`src/rtl/cnt_target_seeker.sv`:
```
// cnt_target_seeker
//
// Control stage that sits directly in front of the saturating up/down
// counter. It accepts a signed target over a valid/ready handshake. It
// then drives the counter's mode input so that the fed-back cnt moves
// toward the target. When the seek ends, it reports the result with a
// one-cycle done pulse, an ok flag and the signed overshoot error.
//
// A seek ends in one of three ways, checked in this priority order:
//   - reached : cnt crossed or hit the target            (ok = 1)
//   - stall   : cnt stopped moving, i.e. counter saturated (ok = 0)
//   - timeout : TIMEOUT + 1 seek cycles elapsed            (ok = 0)
//
// Ports:
//   clk         clock
//   rst         synchronous, active-high reset
//   cmd_valid   target command present
//   cmd_target  signed 10-bit target value
//   cmd_ready   high only while idle; an accept is cmd_valid & cmd_ready
//   cnt         signed 10-bit counter value fed back from the counter
//   mode        1 = count up, 0 = count down; IDLE_MODE when not seeking
//   busy        high while seeking up or down
//   done        one-cycle completion pulse
//   ok          qualified by done: 1 = target reached, 0 = stall/timeout
//   err         signed cnt - target at completion, held until next report
//
// Parameters:
//   IDLE_MODE   mode value driven while not seeking
//   TIMEOUT     last timer value allowed in a seek state (1..255)

module cnt_target_seeker #(
    parameter logic IDLE_MODE = 1'b0,
    parameter int   TIMEOUT   = 127
) (
    input  logic               clk,
    input  logic               rst,
    input  logic               cmd_valid,
    input  logic signed [9:0]  cmd_target,
    output logic               cmd_ready,
    input  logic signed [9:0]  cnt,
    output logic               mode,
    output logic               busy,
    output logic               done,
    output logic               ok,
    output logic signed [10:0] err
);

    localparam logic [7:0] TIMEOUT_T = 8'(TIMEOUT);

    typedef enum logic [1:0] {
        IDLE      = 2'd0,
        SEEK_UP   = 2'd1,
        SEEK_DOWN = 2'd2,
        REPORT    = 2'd3
    } state_t;

    state_t             state;
    logic signed [9:0]  target;
    logic signed [9:0]  prev_cnt;
    logic [7:0]         timer;

    // Sign-extend both operands to 11 bits before subtracting. This way
    // the full -1023..+1023 difference is representable without overflow.
    function automatic logic signed [10:0] diff11(input logic signed [9:0] a,
                                                  input logic signed [9:0] b);
        return {a[9], a} - {b[9], b};
    endfunction

    // A stall means cnt did not move since the previous edge. The first
    // seek cycle is excluded, because prev_cnt then still reflects the
    // counter running in idle mode.
    logic stalled;
    assign stalled = (timer != 8'd0) && (cnt == prev_cnt);

    // These status outputs are pure decodes of the state register.
    assign cmd_ready = (state == IDLE);
    assign busy      = (state == SEEK_UP) || (state == SEEK_DOWN);
    assign done      = (state == REPORT);

    // mode follows the state directly. This lets the counter see the new
    // direction in the cycle right after an accept.
    always_comb begin
        mode = IDLE_MODE;
        case (state)
            SEEK_UP:   mode = 1'b1;
            SEEK_DOWN: mode = 1'b0;
            default:   mode = IDLE_MODE;
        endcase
    end

    // Main controller. Reached uses >= / <= rather than ==, because the
    // counter can jump over values and an exact match might never occur.
    // err is only written on the way into REPORT, so it holds between seeks.
    always_ff @(posedge clk) begin
        if (rst) begin
            state    <= IDLE;
            target   <= '0;
            prev_cnt <= '0;
            timer    <= '0;
            ok       <= 1'b0;
            err      <= '0;
        end else begin
            prev_cnt <= cnt;
            case (state)
                IDLE: begin
                    if (cmd_valid) begin
                        target <= cmd_target;
                        timer  <= '0;
                        if (cnt < cmd_target) begin
                            state <= SEEK_UP;
                        end else if (cnt > cmd_target) begin
                            state <= SEEK_DOWN;
                        end else begin
                            state <= REPORT;
                            ok    <= 1'b1;
                            err   <= diff11(cnt, cmd_target);
                        end
                    end
                end

                SEEK_UP: begin
                    if (cnt >= target) begin
                        state <= REPORT;
                        ok    <= 1'b1;
                        err   <= diff11(cnt, target);
                    end else if (stalled || (timer == TIMEOUT_T)) begin
                        state <= REPORT;
                        ok    <= 1'b0;
                        err   <= diff11(cnt, target);
                    end else begin
                        timer <= timer + 8'd1;
                    end
                end

                SEEK_DOWN: begin
                    if (cnt <= target) begin
                        state <= REPORT;
                        ok    <= 1'b1;
                        err   <= diff11(cnt, target);
                    end else if (stalled || (timer == TIMEOUT_T)) begin
                        state <= REPORT;
                        ok    <= 1'b0;
                        err   <= diff11(cnt, target);
                    end else begin
                        timer <= timer + 8'd1;
                    end
                end

                REPORT: begin
                    state <= IDLE;
                end

                default: begin
                    state <= IDLE;
                end
            endcase
        end
    end

endmodule

```
`config.mk`:
```
export PLATFORM = ihp-sg13g2
export DESIGN_NAME = cnt_target_seeker
export DESIGN_NICKNAME = d
export VERILOG_FILES = /design/src/rtl/cnt_target_seeker.sv
export SDC_FILE = /design/constraint.sdc
export NUM_CORES = 1
export LEC_CHECK = 0
export ABC_AREA = 1
export CORE_AREA = 18 18 161 164
export CTS_CLUSTER_DIAMETER = 150
export DETAILED_ROUTE_END_ITERATION = 10
export DIE_AREA = 0 0 179 182
export DONT_BUFFER_PORTS = 1
export PLACE_DENSITY = 0.44
export RECOVER_POWER = 100
export SYNTH_ARGS = -nofsm -noshare
export SYNTH_HDL_FRONTEND = slang
export SYNTH_SLANG_ARGS = --single-unit
```
`constraint.sdc`:
```
create_clock -name clk -period 6.4 [get_ports clk]
set_clock_uncertainty 0.2 [all_clocks]
set_input_delay 1.6 -clock clk [delete_from_list [all_inputs] [get_ports clk]]
set_output_delay 1.6 -clock clk [all_outputs]
set_load 0.02 [all_outputs]
```
`ihp-sg13g2_excerpts/config.mk`:
```
# Excerpt of ihp-sg13g2/config.mk
# The design's config.mk overrides what is set with ?=.
export DONT_USE_CELLS += \
sg13g2_lgcp_1 \
sg13g2_sighold \
sg13g2_slgcp_1 \
sg13g2_dfrbp_2
export IO_PLACER_V ?= Metal2
export IO_PLACER_H ?= Metal3
export MIN_ROUTING_LAYER    ?= Metal2
export MAX_ROUTING_LAYER    ?= Metal5
```
`ihp-sg13g2_excerpts/tech.lef`:
```
# Excerpt of ihp-sg13g2/lef/sg13g2_tech.lef
LAYER Metal1
  TYPE ROUTING ;
  DIRECTION HORIZONTAL ;
  PITCH 0.42 ;
  WIDTH 0.16 ;
END Metal1
LAYER Metal2
  TYPE ROUTING ;
  DIRECTION VERTICAL ;
  PITCH 0.48 ;
  WIDTH 0.20 ;
END Metal2
LAYER Metal3
  TYPE ROUTING ;
  DIRECTION HORIZONTAL ;
  PITCH 0.42 ;
  WIDTH 0.20 ;
END Metal3
LAYER Metal4
  TYPE ROUTING ;
  DIRECTION VERTICAL ;
  PITCH 0.48 ;
  WIDTH 0.20 ;
END Metal4
LAYER Metal5
  TYPE ROUTING ;
  DIRECTION HORIZONTAL ;
  PITCH 0.42 ;
  WIDTH 0.20 ;
END Metal5
# Excerpt of ihp-sg13g2/lef/sg13g2_stdcell.lef
SITE CoreSite
  CLASS CORE ;
  SIZE 0.48 BY 3.78 ;
END CoreSite
```
`ihp-sg13g2_excerpts/setRC.tcl`:
```
# Excerpt of ihp-sg13g2/setRC.tcl
# Resistance in kohm and capacitance in pF, per um of wire. Final timing uses extracted values instead.
set_layer_rc -layer Metal2 -resistance 2.53519E-03 -capacitance 1.69121E-04
set_layer_rc -layer Metal3 -resistance 1.54329E-03 -capacitance 1.82832E-04
set_layer_rc -layer Metal4 -resistance 6.31424E-04 -capacitance 1.66454E-04
set_layer_rc -layer Metal5 -resistance 6.84051E-04 -capacitance 8.57431E-05
set_wire_rc -signal -resistance 2.07259E-03 -capacitance 1.73072E-04
set_wire_rc -clock -resistance 2.48603E-03 -capacitance 1.44812E-04
```
`ihp-sg13g2_excerpts/cells.lib`:
```
/* An excerpt, not the whole library; the values are those that the flow read. Cells: for some kinds
   of gate, the type with the most instances after synthesis of the first run. It also covers part
   of the worst setup path after layout of the first run. Delay tables are given for some arcs of
   that path, cut to the rows and columns near its slews and loads. The other tables are samples,
   cut to their first index points. Everything else is left out. */
/* ihp-sg13g2/lib/sg13g2_stdcell_typ_1p20V_25C.lib */
library (sg13g2_stdcell_typ_1p20V_25C) {
  delay_model : table_lookup;
  capacitive_load_unit (1,pf);
  leakage_power_unit : "1pW";
  time_unit : "1ns";
  voltage_unit : "1V";
  nom_temperature : 25;
  nom_voltage : 1.2;
  operating_conditions (sg13g2_stdcell_typ_1p20V_25C) {
    process : 1;
    temperature : 25;
    voltage : 1.2;
  }
  lu_table_template (TIMING_DELAY_7x7ds1) {
    variable_1 : input_net_transition;
    variable_2 : total_output_net_capacitance;
  }
  power_lut_template (passive_POWER_7x1ds1) {
    variable_1 : input_transition_time;
  }
  cell (sg13g2_a21oi_1) {
    area : 9.072;
    cell_leakage_power : 114.477;
    pin (Y) {
      direction : "output";
      function : "!((A1*A2)+B1)";
    }
    pin (A1) {
      direction : "input";
      capacitance : 0.00301392;
      rise_capacitance : 0.00298592;
      fall_capacitance : 0.00304192;
    }
    pin (A2) {
      direction : "input";
      capacitance : 0.00304949;
      rise_capacitance : 0.00309582;
      fall_capacitance : 0.00300316;
    }
    pin (B1) {
      direction : "input";
      capacitance : 0.00287829;
      rise_capacitance : 0.0029488;
      fall_capacitance : 0.00280779;
    }
  }
  cell (sg13g2_buf_1) {
    area : 7.2576;
    pin (X) {
      direction : "output";
      function : "A";
      timing () {
        related_pin : "A";
        timing_sense : positive_unate;
        timing_type : combinational;
        cell_rise (TIMING_DELAY_7x7ds1) {
          index_1 ("0.0186, 0.0966");
          index_2 ("0.001, 0.0234, 0.039");
          values ( \
            "0.0497009, 0.115315, 0.158891", \
            "0.0829743, 0.149228, 0.192875" \
          );
        }
      }
    }
    pin (A) {
      direction : "input";
      capacitance : 0.00226339;
      rise_capacitance : 0.00229273;
      fall_capacitance : 0.00223405;
    }
  }
  cell (sg13g2_dfrbpq_1) {
    area : 48.9888;
    cell_leakage_power : 510.516;
    pin (Q) {
      direction : "output";
      function : "IQ";
    }
    pin (CLK) {
      direction : "input";
      capacitance : 0.00276968;
      rise_capacitance : 0.00296935;
      fall_capacitance : 0.00253673;
      internal_power () {
        rise_power (passive_POWER_7x1ds1) {
          index_1 ("0.0186, 0.0966");
          values ( \
            "0.0110468, 0.0106605" \
          );
        }
      }
    }
    pin (D) {
      direction : "input";
      capacitance : 0.00141962;
      rise_capacitance : 0.00140953;
      fall_capacitance : 0.00142972;
    }
    pin (RESET_B) {
      direction : "input";
      capacitance : 0.00508666;
      rise_capacitance : 0.00509659;
      fall_capacitance : 0.00507838;
    }
    ff (IQ,IQN) {
      clear : "RESET_B'";
      clocked_on : "CLK";
      next_state : "D";
    }
  }
  cell (sg13g2_inv_1) {
    area : 5.4432;
    pin (Y) {
      direction : "output";
      function : "!(A)";
      timing () {
        related_pin : "A";
        timing_sense : negative_unate;
        timing_type : combinational;
        cell_rise (TIMING_DELAY_7x7ds1) {
          index_1 ("0.0186, 0.0966");
          index_2 ("0.001, 0.0234, 0.039");
          values ( \
            "0.0205647, 0.0848969, 0.128137", \
            "0.0398334, 0.127379, 0.172342" \
          );
        }
      }
    }
    pin (A) {
      direction : "input";
      capacitance : 0.00286745;
      rise_capacitance : 0.0029192;
      fall_capacitance : 0.00281571;
    }
  }
  cell (sg13g2_nand2_1) {
    area : 7.2576;
    cell_leakage_power : 81.2456;
    pin (Y) {
      direction : "output";
      function : "!(A*B)";
      timing () {
        related_pin : "A";
        timing_sense : negative_unate;
        timing_type : combinational;
        cell_rise (TIMING_DELAY_7x7ds1) {
          index_1 ("0.0186, 0.0966, 0.174");
          index_2 ("0.001, 0.0234");
          values ( \
            "0.022718, 0.0868603", \
            "0.0437056, 0.129513", \
            "0.0541793, 0.163308" \
          );
        }
      }
    }
    pin (A) {
      direction : "input";
      capacitance : 0.00288593;
      rise_capacitance : 0.00292764;
      fall_capacitance : 0.00284422;
    }
    pin (B) {
      direction : "input";
      capacitance : 0.00297812;
      rise_capacitance : 0.00309603;
      fall_capacitance : 0.0028602;
    }
  }
  cell (sg13g2_nor2b_2) {
    area : 12.7008;
    pin (Y) {
      direction : "output";
      function : "!(A+!B_N)";
      timing () {
        related_pin : "A";
        timing_sense : negative_unate;
        timing_type : combinational;
        cell_fall (TIMING_DELAY_7x7ds1) {
          index_1 ("0.0186, 0.0966, 0.174");
          index_2 ("0.001, 0.0468");
          values ( \
            "0.0200522, 0.0762119", \
            "0.0392955, 0.122412", \
            "0.0494213, 0.157155" \
          );
        }
      }
    }
    pin (A) {
      direction : "input";
      capacitance : 0.00567165;
      rise_capacitance : 0.00582798;
      fall_capacitance : 0.00551533;
    }
    pin (B_N) {
      direction : "input";
      capacitance : 0.00268047;
      rise_capacitance : 0.00272502;
      fall_capacitance : 0.00263592;
    }
  }
}
```
# Yosys cells after proc, flatten, opt, wreduce, memory -nomap -nowiden
# Index checks and enable logic that the tools add are counted.
# W data, S select, Z words.
[totals] regBits=42 in_bits=23 out_inout_bits=16 elab_cells=59
[op_classes] addsub=3 order_cmp=4 eq_ne=10 mux=27 reduce_logical=9
[ops] operator="$mux W11" count=6
[ops] operator="$pmux W11 S3" count=1
[ops] operator="$mux W8" count=4
[ops] operator="$pmux W8 S3" count=1
[ops] operator="$sub A10 B10 Y11" count=2
[ops] operator="$eq A10 B10 Y1" count=1
[ops] operator="$ge A10 B10 Y1" count=1
[ops] operator="$gt A10 B10 Y1" count=1
[ops] operator="$le A10 B10 Y1" count=1
[ops] operator="$lt A10 B10 Y1" count=1
[ops] operator="$mux W2" count=5
[ops] operator="$ne A2 B2 Y1 const B" count=5
[ops] operator="$add A8 B1 Y8 const B" count=1
[ops] operator="$eq A8 B7 Y1 const B" count=1
[ops] operator="$mux W1" count=8
[ops] operator="$pmux W2 S4" count=1
[ops] operator="$reduce_and A4 Y1" count=2
[ops] operator="$reduce_bool A8 Y1" count=1
[ops] operator="$eq A2 B2 Y1 const B" count=2
[ops] operator="$pmux W1 S3" count=1
[ops] operator="$reduce_bool A3 Y1" count=1
[ops] operator="$eq A2 B1 Y1 const B" count=1
[ops] operator="$logic_not A2 Y1" count=1
[ops] operator="$logic_or A1 B1 Y1" count=2
[ops] operator="other kinds (2)" count=2

# Logic depth before layout (Yosys ltp)
# Gate-level depths: netlist of the first run.
[logic_depth] ltp_word=6 mapped_depth=21

# Worst setup path before layout of the first run
# No wires, ideal clock.
[synth_timing] path_kind="input to register" startpoint="input port cnt[2]" endpoint="register timer[7]" setup_time_ns=0.124 t_arrival_ns=2.903 required_ns=6.076 slack_ns=3.173 path_stages=17 path_buffers=0 cell_sequence="xnor2_1 > nor2b_2 > nor2b_2 > nand2_2 > nand3_1 > nand2_2 > nand2_2 > nand2_2 > nand3_1 > nand2_1 > nand2_2 > nand2_2 > nand4_1 > nand2_2 > nand3_1 > nor2_1 > nor3_1"
[synth_via] elab_chain_len=6 word_cells_on_any_way=12 cone_classes="2 x order compare; 3 x eq/ne; 4 x mux; 3 x reduce/logical"
[synth_lines] item="start: declaration" line="40" rtl="input logic signed [9:0] cnt,"
[synth_lines] item="parallel branches: the longest is 6 deep, another holds $le A10 B10 Y1"
[synth_lines] item="end signal: assignment" line="131" rtl="timer <= timer + 8'd1;"
[synth_lines] item="end signal: assignment" line="145" rtl="timer <= timer + 8'd1;"
[synth_lines] item="end: declaration" line="60" rtl="logic [7:0] timer;"
# Parallel ways; which one is timed is not known. The select of a mux whose other input is x is not followed.
# A chain may end at the register's enable or synchronous reset.

# Final worst setup path of the first run
[layout_timing] startpoint="input port cnt[1]" endpoint="register timer[7]"
# Same word-level chain as after synthesis.

# Use of the excerpt's cells after synthesis of the first run
[synth_cell_usage] cell_type="nand2_1" count=62 total_area_um2=450.0
[synth_cell_usage] cell_type="a21oi_1" count=48 total_area_um2=435.5
[synth_cell_usage] cell_type="dfrbpq_1" count=42 total_area_um2=2057.5
[synth_cell_usage] cell_type="inv_1" count=41 total_area_um2=223.2
[synth_cell_usage] cell_type="buf_1" count=10 total_area_um2=72.6
[synth_cell_usage] cell_type="nor2b_2" count=2 total_area_um2=25.4
[synth_cell_usage] cell_type="types not in the excerpt (19)" count=170 total_area_um2=1756.3
[synth_cell_usage] cell_type="all cells" count=375 total_area_um2=5020.4

# Worst setup path after layout of the first run, arc by arc
# Extracted parasitics: loads include the wires, and delays are computed at the effective capacitance, not at the whole load.
[layout_launch] path_kind="input to register" port_arrival_ns=1.6000
[layout_arcs] cell_type="inv_1" pins="A->Y" edges="fall->rise" input_wire_delay_ns=0.0002 input_transition_ns=0.0003 fanout=4 load_cap_pF=0.0191 arc_delay_ns=0.0635
[layout_arcs] cell_type="nand2_1" pins="A->Y" edges="rise->fall" input_wire_delay_ns=0.0002 input_transition_ns=0.0794 fanout=2 load_cap_pF=0.0064 arc_delay_ns=0.0743
[layout_arcs] cell_type="a21oi_1" pins="A2->Y" edges="fall->rise" input_wire_delay_ns=0.0000 input_transition_ns=0.0566 fanout=2 load_cap_pF=0.0119 arc_delay_ns=0.1337
[layout_arcs] cell_type="nor2b_2" pins="A->Y" edges="rise->fall" input_wire_delay_ns=0.0000 input_transition_ns=0.1262 fanout=1 load_cap_pF=0.0036 arc_delay_ns=0.0484
[layout_arcs] cell_type="nor2b_1" pins="A->Y" edges="fall->rise" input_wire_delay_ns=0.0000 input_transition_ns=0.0321 fanout=2 load_cap_pF=0.0110 arc_delay_ns=0.0996
[layout_arcs] cell_type="nand2_1" pins="A->Y" edges="rise->fall" input_wire_delay_ns=0.0001 input_transition_ns=0.1071 fanout=2 load_cap_pF=0.0074 arc_delay_ns=0.0879
[layout_arcs] cell_type="nand3_1" pins="A->Y" edges="fall->rise" input_wire_delay_ns=0.0001 input_transition_ns=0.0662 fanout=1 load_cap_pF=0.0038 arc_delay_ns=0.0495
[layout_arcs] cell_type="nand2_1" pins="A->Y" edges="rise->fall" input_wire_delay_ns=0.0000 input_transition_ns=0.0401 fanout=3 load_cap_pF=0.0142 arc_delay_ns=0.0947
[layout_arcs] cell_type="nand2_1" pins="A->Y" edges="fall->rise" input_wire_delay_ns=0.0001 input_transition_ns=0.0920 fanout=1 load_cap_pF=0.0046 arc_delay_ns=0.0559
[layout_arcs] cell_type="nand2_1" pins="A->Y" edges="rise->fall" input_wire_delay_ns=0.0000 input_transition_ns=0.0434 fanout=2 load_cap_pF=0.0076 arc_delay_ns=0.0666
[layout_arcs] cell_type="nand3_1" pins="A->Y" edges="fall->rise" input_wire_delay_ns=0.0001 input_transition_ns=0.0570 fanout=2 load_cap_pF=0.0062 arc_delay_ns=0.0544
[layout_arcs] cell_type="nand2_1" pins="A->Y" edges="rise->fall" input_wire_delay_ns=0.0000 input_transition_ns=0.0580 fanout=1 load_cap_pF=0.0037 arc_delay_ns=0.0542
[layout_arcs] cell_type="nand2_1" pins="A->Y" edges="fall->rise" input_wire_delay_ns=0.0000 input_transition_ns=0.0397 fanout=2 load_cap_pF=0.0098 arc_delay_ns=0.0557
[layout_arcs] cell_type="nand2_1" pins="A->Y" edges="rise->fall" input_wire_delay_ns=0.0001 input_transition_ns=0.0555 fanout=2 load_cap_pF=0.0068 arc_delay_ns=0.0678
[layout_arcs] cell_type="nand2_1" pins="A->Y" edges="fall->rise" input_wire_delay_ns=0.0000 input_transition_ns=0.0739 fanout=4 load_cap_pF=0.0147 arc_delay_ns=0.0862
[layout_arcs] cell_type="nand2_1" pins="A->Y" edges="rise->fall" input_wire_delay_ns=0.0001 input_transition_ns=0.0770 fanout=2 load_cap_pF=0.0076 arc_delay_ns=0.0791
[layout_arcs] cell_type="nand2_1" pins="A->Y" edges="fall->rise" input_wire_delay_ns=0.0000 input_transition_ns=0.0622 fanout=2 load_cap_pF=0.0069 arc_delay_ns=0.0546
[layout_arcs] cell_type="buf_1" pins="A->X" edges="rise->rise" input_wire_delay_ns=0.0001 input_transition_ns=0.0648 fanout=8 load_cap_pF=0.0342 arc_delay_ns=0.1654
[layout_arcs] cell_type="nand3_1" pins="B->Y" edges="rise->fall" input_wire_delay_ns=0.0006 input_transition_ns=0.1451 fanout=7 load_cap_pF=0.0338 arc_delay_ns=0.3055
[layout_arcs] cell_type="nor2_1" pins="B->Y" edges="fall->rise" input_wire_delay_ns=0.0004 input_transition_ns=0.2969 fanout=1 load_cap_pF=0.0038 arc_delay_ns=0.1092
[layout_arcs] cell_type="nor3_1" pins="C->Y" edges="rise->fall" input_wire_delay_ns=0.0000 input_transition_ns=0.0925 fanout=1 load_cap_pF=0.0026 arc_delay_ns=0.0512
[layout_path_end] t_arrival_ns=3.4595 required_ns=6.2547 slack_ns=2.7952

==> out/results.txt, run 1 <==
Global route overflow: 0
Area leader, netlist: dfrbpq_1
Synthesis-to-finish area growth: 9.975%
Metal3 wire len: 5.056 mm
Unrepaired setup endpoints after global routing: false
Num rows: 38
Inserted Clock Buffers: 9
Worst slew margin: 83.48%
Net Switching: 181.1 uW
Area contributors post-synth: dfrbpq_1 (41%), nand2_1 (9.0%), a21oi_1 (8.7%)
CP endpoint: timer[7]
Antenna violations before repair: 0
Metal4 wire length: 24 um
DRC violations left: 0
DIE WIDTH: 179 um
Via Count: 2426
Final Util: 26.96%
Switching Share: 24.94%
Clock power frac: 25.5%
Ys Warns: 1
Yosys cell types: 25
Total Wirelength: 10.55 mm
Hold_buf cts: 0
Cells on worst reg2reg path: 20
CTS H-tree depth: 3
Arr. time, crit path: 3.46 ns
Total power: 726.2 uW
Crit. Startpoint: cnt[1]
IO buf count: 0
Vias per cell: 5.603
First-pass GRT wire length: 16.46 mm
Average cell area after synthesis: 13.39 um^2
CP endpoint kind: register
Root buf cell: buf_8
ANT cells: 0
Final setup vio count: 0
Cell Area, Synth: 5020 um^2
Max VDD drop: 795.6 uV
Die area: 32580 um^2
DP Cell Count: 418
CTS max path bufs: 2
FMAX: 277.4 MHz
Final count of pins violating max slew: 0
Worst reg-to-reg setup slack: 4.06 ns
Req. time, crit path: 6.25 ns
Drt initial violations: 71
Power Dens Cells: 131.5 nW/um^2
WHS: 0.09821 ns
Leak pwr: 942.0 nW
Worst-Skew Late Latency: 0.17 ns
Fin crit period: 3.605 ns
Post-synthesis sequential area ratio: 40.98%
Max Cap Viol: 0
Drt pass-1 iters: 4
Die height: 182 um
Post-DR wirelength/cell: 24.35 um
Final period util: 56.33%
CTS clk-pin slew, worst paths: 0.03 ns
# resized after CTS: 0
Final hold vios: 0
CP Class: in -> reg
Seq cells post-synth: 42
Status: complete, no violations
Critical Path Fanout Max: 8
Final HPWL DP: 8.522 mm
Reg power frac: 57.0%
Setup Buffers After CTS: 0
Max-fanout violation count: 0
Internal power: 544.2 uW
Worst-margin pin slew: 0.4143 ns
Vias in the first global route: 2527
Gate power share: 17.5%
Remaining antenna violation count: 0
Post-layout nets: 452
GP Congestion: 0.4691
Layout cell share with drive strength beyond 1: 2.771%
Setup TNS Final: 0 ns
Initial Utilization: 24.52%
Synthesized instance count: 375
N_taps: 0
Core area: 20480 um^2
Worst setup SP type: input port
CTS tree: built
Metal2 wire length: 5.464 mm
IO Count: 39
FF-to-FF End: timer[7]
Fin cells: 433
Clk sinks: 42
Total GRT Usage: 4.580%
Critical R2R Launch: target[0]
Pin count of the biggest net entering global routing: 20
Yosys top cell area share: 40.98%
Hold WC Path Type: reg -> reg
metal layers:
metal   vias to the layer above  share of wire, %  global-route usage, %
Metal2                     1091                52                  10.53
Metal1                     1327                 -                      -
Metal4                        0              0.23                      0
Metal3                        8                48                  7.993
Metal5                        -                 0                      0
power groups by stage:
| stage | Sequential [mW] | Clock [mW] | Combinational [mW] |
|---|---|---|---|
| after floorplan | 0.412 | 0 | 0.104 |
| after global placement | 0.419 | 0 | 0.130 |
| after detailed placement | 0.419 | 0 | 0.130 |
| after CTS | 0.415 | 0.193 | 0.131 |
| after global routing | 0.417 | 0.205 | 0.146 |
| final | 0.414 | 0.185 | 0.127 |
layout by cell type, fill, tap and decap left out, drive strengths merged:
cell and n:
nor2 37, nor2b 14, buf 22, nand2 71, inv 48, a22oi 2
nand4 11, nor3 4, mux2 7, xor2 14, nand2b 10, o21ai 34
dfrbpq 42, nand3b 1, a21oi 49, nand3 8, tiehi 42, nor4 4
xnor2 13
Yosys cell counts:
master,count
a21oi_1,48
nor3_1,4
dfrbpq_1,42
tiehi,1
nand3b_1,1
nor2b_2,2
nor4_1,4
inv_1,41
nand2_1,62
xnor2_1,13
nand2_2,9
a22oi_1,2
buf_8,1
nand4_1,11
nand3_1,8
nor2_1,36
inv_2,1
o21ai_1,34
nand2b_1,10
nor2b_1,12
nor2_2,1
xor2_1,14
a21oi_2,1
buf_1,10
mux2_1,7
cells by family after synthesis:
| group | synth area share [%] |
|---|---|
| AND/OR/NAND/NOR | 26.49 |
| other | 0.1446 |
| XOR/XNOR | 7.806 |
| AO/OA/AOI/OAI | 15.54 |
| flip-flops | 40.98 |
| multiplexers | 2.530 |
| buffers and inverters | 6.505 |
stage by stage:
step           setup slack (ns)  instance area, um^2
4_1_cts                   3.007                 5561
6_report                  2.795                 5521
5_1_grt                   2.551                 5521
3_3_place_gp              2.821                 5316
3_5_place_dp              2.826                 5316
2_1_floorplan             3.173                 5318
worst min path at each step:
stage	to	cells past startpoint	start
2_1_floorplan	timer[7]	2	timer[7]
3_3_place_gp	target[4]	2	target[4]
3_5_place_dp	target[4]	2	target[4]
4_1_cts	target[1]	2	target[1]
5_1_grt	target[1]	2	target[1]
6_report	timer[7]	2	timer[7]
critical path: stages:
cell     delay, ns
inv_1         0.06
nand2_1       0.07
a21oi_1       0.13
nor2b_2       0.05
nor2b_1       0.10
nand2_1       0.09
nand3_1       0.05
nand2_1       0.09
nand2_1       0.06
nand2_1       0.07
nand3_1       0.05
nand2_1       0.05
nand2_1       0.06
nand2_1       0.07
nand2_1       0.09
nand2_1       0.08
nand2_1       0.05
buf_1         0.17
nand3_1       0.31
nor2_1        0.11
nor3_1        0.05
registers in the layout, indices dropped and copies added (netlist names):
signal and cells:
timer 8, state 2, err 11, target 10
ok 1, prev_cnt 10
final cells by class:
cell class                 count  area (um^2)
multi-input combinational    279         2591
tie                           42        304.8
timing repair buffer          13        94.35
clock inverter                 6        32.66
sequential                    42         2058
inverter                      42        228.6
fill                        1451        14960
clock buffer                   9        212.3
(Power assumes the default switching activity.)
==> run 2, diff against run 1 <==
PLACE_DENSITY = 0.45   (was 0.44)
clock period = 3 ns   (was 6.4 ns; I/O delays follow)
==> out/results.txt, run 2 (synthesis gave the netlist of run 1 again) <==
Worst-Skew Late Latency: 0.17 ns
CTS clk-pin slew, worst paths: 0.03 ns
Die area: 32580 um^2
Status: complete, no violations
Grt Metal3 use: 7.570%
IO buf count: 0
Most Crowded Layer GR: Metal2
Worst setup SP type: input port
Final hold vios: 0
Metal4 Usage GRT: 0%
Final setup vio count: 0
FF-to-FF End: err[4]
Fin crit period: 2.598 ns
Max Cap Viol: 0
CTS H-tree depth: 3
Die height: 182 um
FMAX: 384.9 MHz
Drt initial violations: 119
Worst slew margin: 82.62%
Final count of pins violating max slew: 0
Final period util: 86.60%
Setup TNS Final: 0 ns
Clk sinks: 42
CTS max path bufs: 2
DP Cell Count: 418
Arr. time, crit path: 2.45 ns
Fin cells: 433
DRC violations left: 0
IO Count: 39
Cells on worst reg2reg path: 19
CP Class: in -> reg
Hold WC Path Type: reg -> reg
Crit. Startpoint: cnt[0]
Drt pass-1 iters: 4
Initial Utilization: 24.52%
N_taps: 0
Global route overflow: 0
Setup Buffers After CTS: 0
Root buf cell: buf_8
Post-layout nets: 452
Power Dens Cells: 280.1 nW/um^2
# resized after CTS: 0
First-pass GRT wire length: 16.36 mm
Critical R2R Launch: target[2]
Total GRT Usage: 4.592%
Max-fanout violation count: 0
Largest regs: err x11, prev_cnt x10, target x10
Num rows: 38
Leak pwr: 941.1 nW
Worst reg-to-reg setup slack: 0.78 ns
Post-DR wirelength/cell: 24.95 um
Layout cell share with drive strength beyond 1: 3.464%
Most flops, register: err
Core area: 20480 um^2
Max VDD drop: 1797 uV
Critical Path Fanout Max: 8
CP endpoint kind: register
Remaining antenna violation count: 0
Inserted Clock Buffers: 9
GP Congestion: 0.4681
Synthesis-to-finish area growth: 10.16%
Pin count of the biggest net entering global routing: 20
CTS tree: built
DIE WIDTH: 179 um
Req. time, crit path: 2.85 ns
Max reg flops: 11
CP endpoint: timer[0]
Unrepaired setup endpoints after global routing: false
Hold_buf cts: 0
Metal2 GRT Util: 11.11%
Vias per cell: 5.725
Antenna violations before repair: 0
Commonest cells after routing, fill and taps aside: nand2_1 (67), a21oi_1 (49), inv_1 (47), dfrbpq_1 (42), tiehi (42)
ANT cells: 0
Worst Hold Launch: timer[7]
Final HPWL DP: 8.717 mm
Vias in the first global route: 2454
Leading cell type in the layout, fill and taps excluded: nand2_1
Worst-margin pin slew: 0.4359 ns
Total Wirelength: 10.80 mm
Via Count: 2479
==> run 2: cell types whose count changed in the layout (fill, tap and decap cells not counted) <==
cell / before / now
inv_2: 0 / 1
nor2b_1: 13 / 14
nor2b_2: 1 / 0
nand2_2: 1 / 4
inv_1: 48 / 47
nand2_1: 70 / 67
==> run 2: power by group <==
group          total, mW  switching [mW]  internal (mW)
clock network      0.388           0.161          0.227
logic              0.276           0.177         0.0986
registers          0.884          0.0482          0.836
==> run 2: layer usage <==
metal	vias to the layer above	wire [um]
Metal5	-	0
Metal4	0	141
Metal3	31	4934
Metal2	1120	5729
Metal1	1328	-
==> run 2: stage by stage <==
| stage | worst slack, ns | area [um^2] | utilization (%) | hold WS (ns) | total power, mW |
|---|---|---|---|---|---|
| floorplan | 0.6227 | 5318 | - | 0.06789 | 1.101 |
| global placement | 0.3939 | 5316 | 25.96 | 0.09117 | 1.176 |
| detailed placement | 0.3180 | 5316 | 25.96 | 0.08848 | 1.177 |
| CTS | 0.5089 | 5561 | 27.16 | 0.09944 | 1.577 |
| global route | 0.1806 | 5530 | 27.01 | 0.1160 | 1.633 |
| finish | 0.4021 | 5530 | 27.01 | 0.09449 | 1.549 |
==> run 2: worst min path at each step <==
stage,cells past startpoint,end
CTS,2,timer[7]
global route,2,target[1]
finish,2,timer[7]
detailed placement,2,timer[7]
global placement,2,target[4]
floorplan,2,timer[7]
==> run 2: layout make-up <==
class	instances	area, um^2
tie	42	304.8
clock buffer	9	212.3
inverter	42	230.4
sequential	42	2058
clock inverter	6	32.66
multi-input combinational	279	2598
timing repair buffer	13	94.35
fill	1457	14950
==> run 2: worst max-delay path, cell delays in order <==
cell and delay, ns:
inv_1 0.04, nand2_1 0.08, a21oi_1 0.13, nor2b_1 0.05
nor2b_1 0.11, nand2_2 0.07, nand3_1 0.04, nand2_1 0.12
nand2_2 0.05, nand2_2 0.05, nand3_1 0.05, nand2_1 0.05
nand2_1 0.07, nand2_2 0.06, nand2_1 0.08, nand2_1 0.09
nand2_1 0.06, buf_1 0.16, nand2_1 0.16, nor2b_1 0.08
nor2_1 0.04, nor2_1 0.05
==> run 3, diff against run 2 <==
ABC_AREA = not set   (was 1)
CORE_AREA = 18 18 165 168   (was 18 18 161 164)
DIE_AREA = 0 0 183 186   (was 0 0 179 182)
==> out/results.txt, run 3 <==
Final period util: 87.03%
Final HPWL DP: 9.259 mm
Total power: 1.488 mW
Largest regs: err x11, prev_cnt x10, target x10
Vias per cell: 6.078
Crit. Startpoint: cnt[0]
Max VDD drop: 2494 uV
# resized after CTS: 0
CTS tree: built
Pin count of the biggest net entering global routing: 31
DP Cell Count: 407
ANT cells: 0
Hold WC Path Type: reg -> reg
Layout cell share with drive strength beyond 1: 3.318%
Power Dens Cells: 259.1 nW/um^2
Most flops, register: err
Worst setup SP type: input port
CTS max path bufs: 2
Gate power share: 16.7%
Via Count: 2565
Inserted Clock Buffers: 9
Cell Chain, Critical Path: nand2b_2, o21ai_1, a21oi_2, nor4_1, nor3_1, o21ai_1, nand4_1, buf_1, nand3_1, o21ai_1
Unrepaired setup endpoints after global routing: false
CP endpoint: err[8]
Root buf cell: buf_8
Worst-Skew Late Latency: 0.17 ns
Drt pass-1 iters: 4
IO buf count: 0
Worst-margin pin slew: 0.4869 ns
Hold_buf cts: 0
Fillcell total: 1510
Drt initial violations: 170
CTS H-tree depth: 3
Max reg flops: 11
Final count of pins violating max slew: 0
Post-DR wirelength/cell: 27.78 um
Antenna violations before repair: 0
Final setup vio count: 0
Num rows: 39
Status: complete, no violations
CP endpoint kind: register
Max stage delay on crit path: 0.32 ns
Cell with the most instances after synthesis: nand2_1
Net Switching: 344.8 uW
Worst slew margin: 80.58%
Critical R2R Launch: target[0]
Post-synthesis sequential area ratio: 38.66%
Commonest cells after routing, fill and taps aside: nand2_1 (45), dfrbpq_1 (42), tiehi (42), o21ai_1 (37), nand3_1 (26)
GP Congestion: 0.5007
Reg power frac: 57.5%
Leading cell type in the layout, fill and taps excluded: nand2_1
Top post-synthesis cells by count: nand2_1 (44), dfrbpq_1 (42), o21ai_1 (37)
Yosys top cell area share: 38.66%
Core area: 21580 um^2
Leak pwr: 1002 nW
Synthesis-to-finish area growth: 7.944%
Clock power frac: 25.9%
Req. time, crit path: 2.85 ns
Die height: 186 um
Total GRT Usage: 4.871%
Most used flip-flop cell after synthesis: dfrbpq_1
Internal power: 1.143 mW
CTS clk-pin slew, worst paths: 0.03 ns
Fin cells: 422
DRC violations left: 0
Final hold vios: 0
Average cell area after synthesis: 14.08 um^2
CP Class: in -> reg
Crit-path most repeated cell: o21ai_1
Remaining antenna violation count: 0
Setup TNS Final: 0 ns
Die area: 34040 um^2
Total Wirelength: 11.72 mm
DIE WIDTH: 183 um
FF-to-FF End: err[8]
Area leader, netlist: dfrbpq_1
Yosys cell types: 33
Switching Share: 23.17%
Clk sinks: 42
Synthesized instance count: 378
FMAX: 383.0 MHz
IO Count: 39
Arr. time, crit path: 2.46 ns
N_taps: 0
First-pass GRT wire length: 18.16 mm
Fin crit period: 2.611 ns
Vias in the first global route: 2618
Global route overflow: 0
Post-layout nets: 441
Worst reg-to-reg setup slack: 0.79 ns
Final Util: 26.62%
Cells on worst reg2reg path: 10
Max Cap Viol: 0
Seq cells post-synth: 42
Cell Area, Synth: 5322 um^2
Area contributors post-synth: dfrbpq_1 (39%), o21ai_1 (6.3%), nand2_1 (6.0%)
Ys Warns: 1
Critical Path Fanout Max: 8
Max-fanout violation count: 0
Setup Buffers After CTS: 0
Initial Utilization: 24.66%
Slowest cell on the critical path: nor4_1
==> run 3: cell count changes in the layout (fill, tap and decap cells not counted), sizes merged, moves of 9 or more <==
cell	previous run	this run
nor4	4	13
a21o	0	9
nand3	8	26
nor2	37	22
nor2b	14	23
inv	48	20
nand2	71	45
a21oi	49	26
==> run 3: cell families (layout without fill, tap and decap cells) <==
group	after synthesis	count (layout)	share of synthesized area, %
AOI/OAI and AO/OA	76	76	13.94
xor gates and xnor gates	34	34	9.274
buffers and inverters	33	36	4.364
DFF	42	42	38.66
muxes	2	2	0.6819
other	1	42	0.1364
and+or+nand+nor	190	190	32.94
==> run 3: per-stage QoR <==
step | hold slack [ns] | cell area [um^2] | worst slack, ns
2_1_floorplan | 0.06877 | 5619 | 0.6474
3_3_place_gp | 0.08875 | 5514 | 0.4211
3_5_place_dp | 0.08982 | 5514 | 0.3434
4_1_cts | 0.09857 | 5759 | 0.5292
5_1_grt | 0.1253 | 5744 | 0.1835
6_report | 0.09111 | 5744 | 0.3890
==> run 3: cell type report <==
type / count / area (um^2) / area share (%)
Multi-Input combinational cell: 302 / 3010 / 52.40
Sequential cell: 42 / 2058 / 35.82
Inverter: 14 / 76.20 / 1.327
Clock buffer: 9 / 212.3 / 3.696
Clock inverter: 6 / 32.66 / 0.5685
Timing Repair Buffer: 7 / 50.80 / 0.8844
Tie cell: 42 / 304.8 / 5.306
==> run 3: routing by layer <==
layer   vias to the layer above  global-route usage, %  wire, um
Metal1                     1372                      -         -
Metal4                        0                0.04042       346
Metal3                       48                  7.936      5354
Metal2                     1145                  12.00      6022
Metal5                        -                      0         0
==> run 3: how the worst min path moves through the flow <==
stage                         from       end  slack, ns  cells past startpoint
after detailed placement  timer[7]  timer[7]       0.09                      2
after CTS                 timer[7]  timer[7]        0.1                      2
after global placement    timer[7]  timer[7]       0.09                      2
after global routing      timer[7]  timer[7]       0.13                      2
final                     timer[7]  timer[7]       0.09                      2
after floorplan           timer[7]  timer[7]       0.07                      2
==> run 3: power by group through the flow <==
| stage | registers [mW] | clock network, mW | logic [mW] |
|---|---|---|---|
| final | 0.855 | 0.385 | 0.248 |
| after global routing | 0.861 | 0.427 | 0.282 |
| after CTS | 0.857 | 0.403 | 0.253 |
| after detailed placement | 0.864 | 0 | 0.251 |
| after global placement | 0.864 | 0 | 0.252 |
| after floorplan | 0.853 | 0 | 0.209 |
==> run 3: worst max-delay path, delay by kind of cell <==
kind | cells | cell delay [ns]
simple gates | 5 | 0.90
buf+inv | 1 | 0.20
compound gates | 4 | 0.60
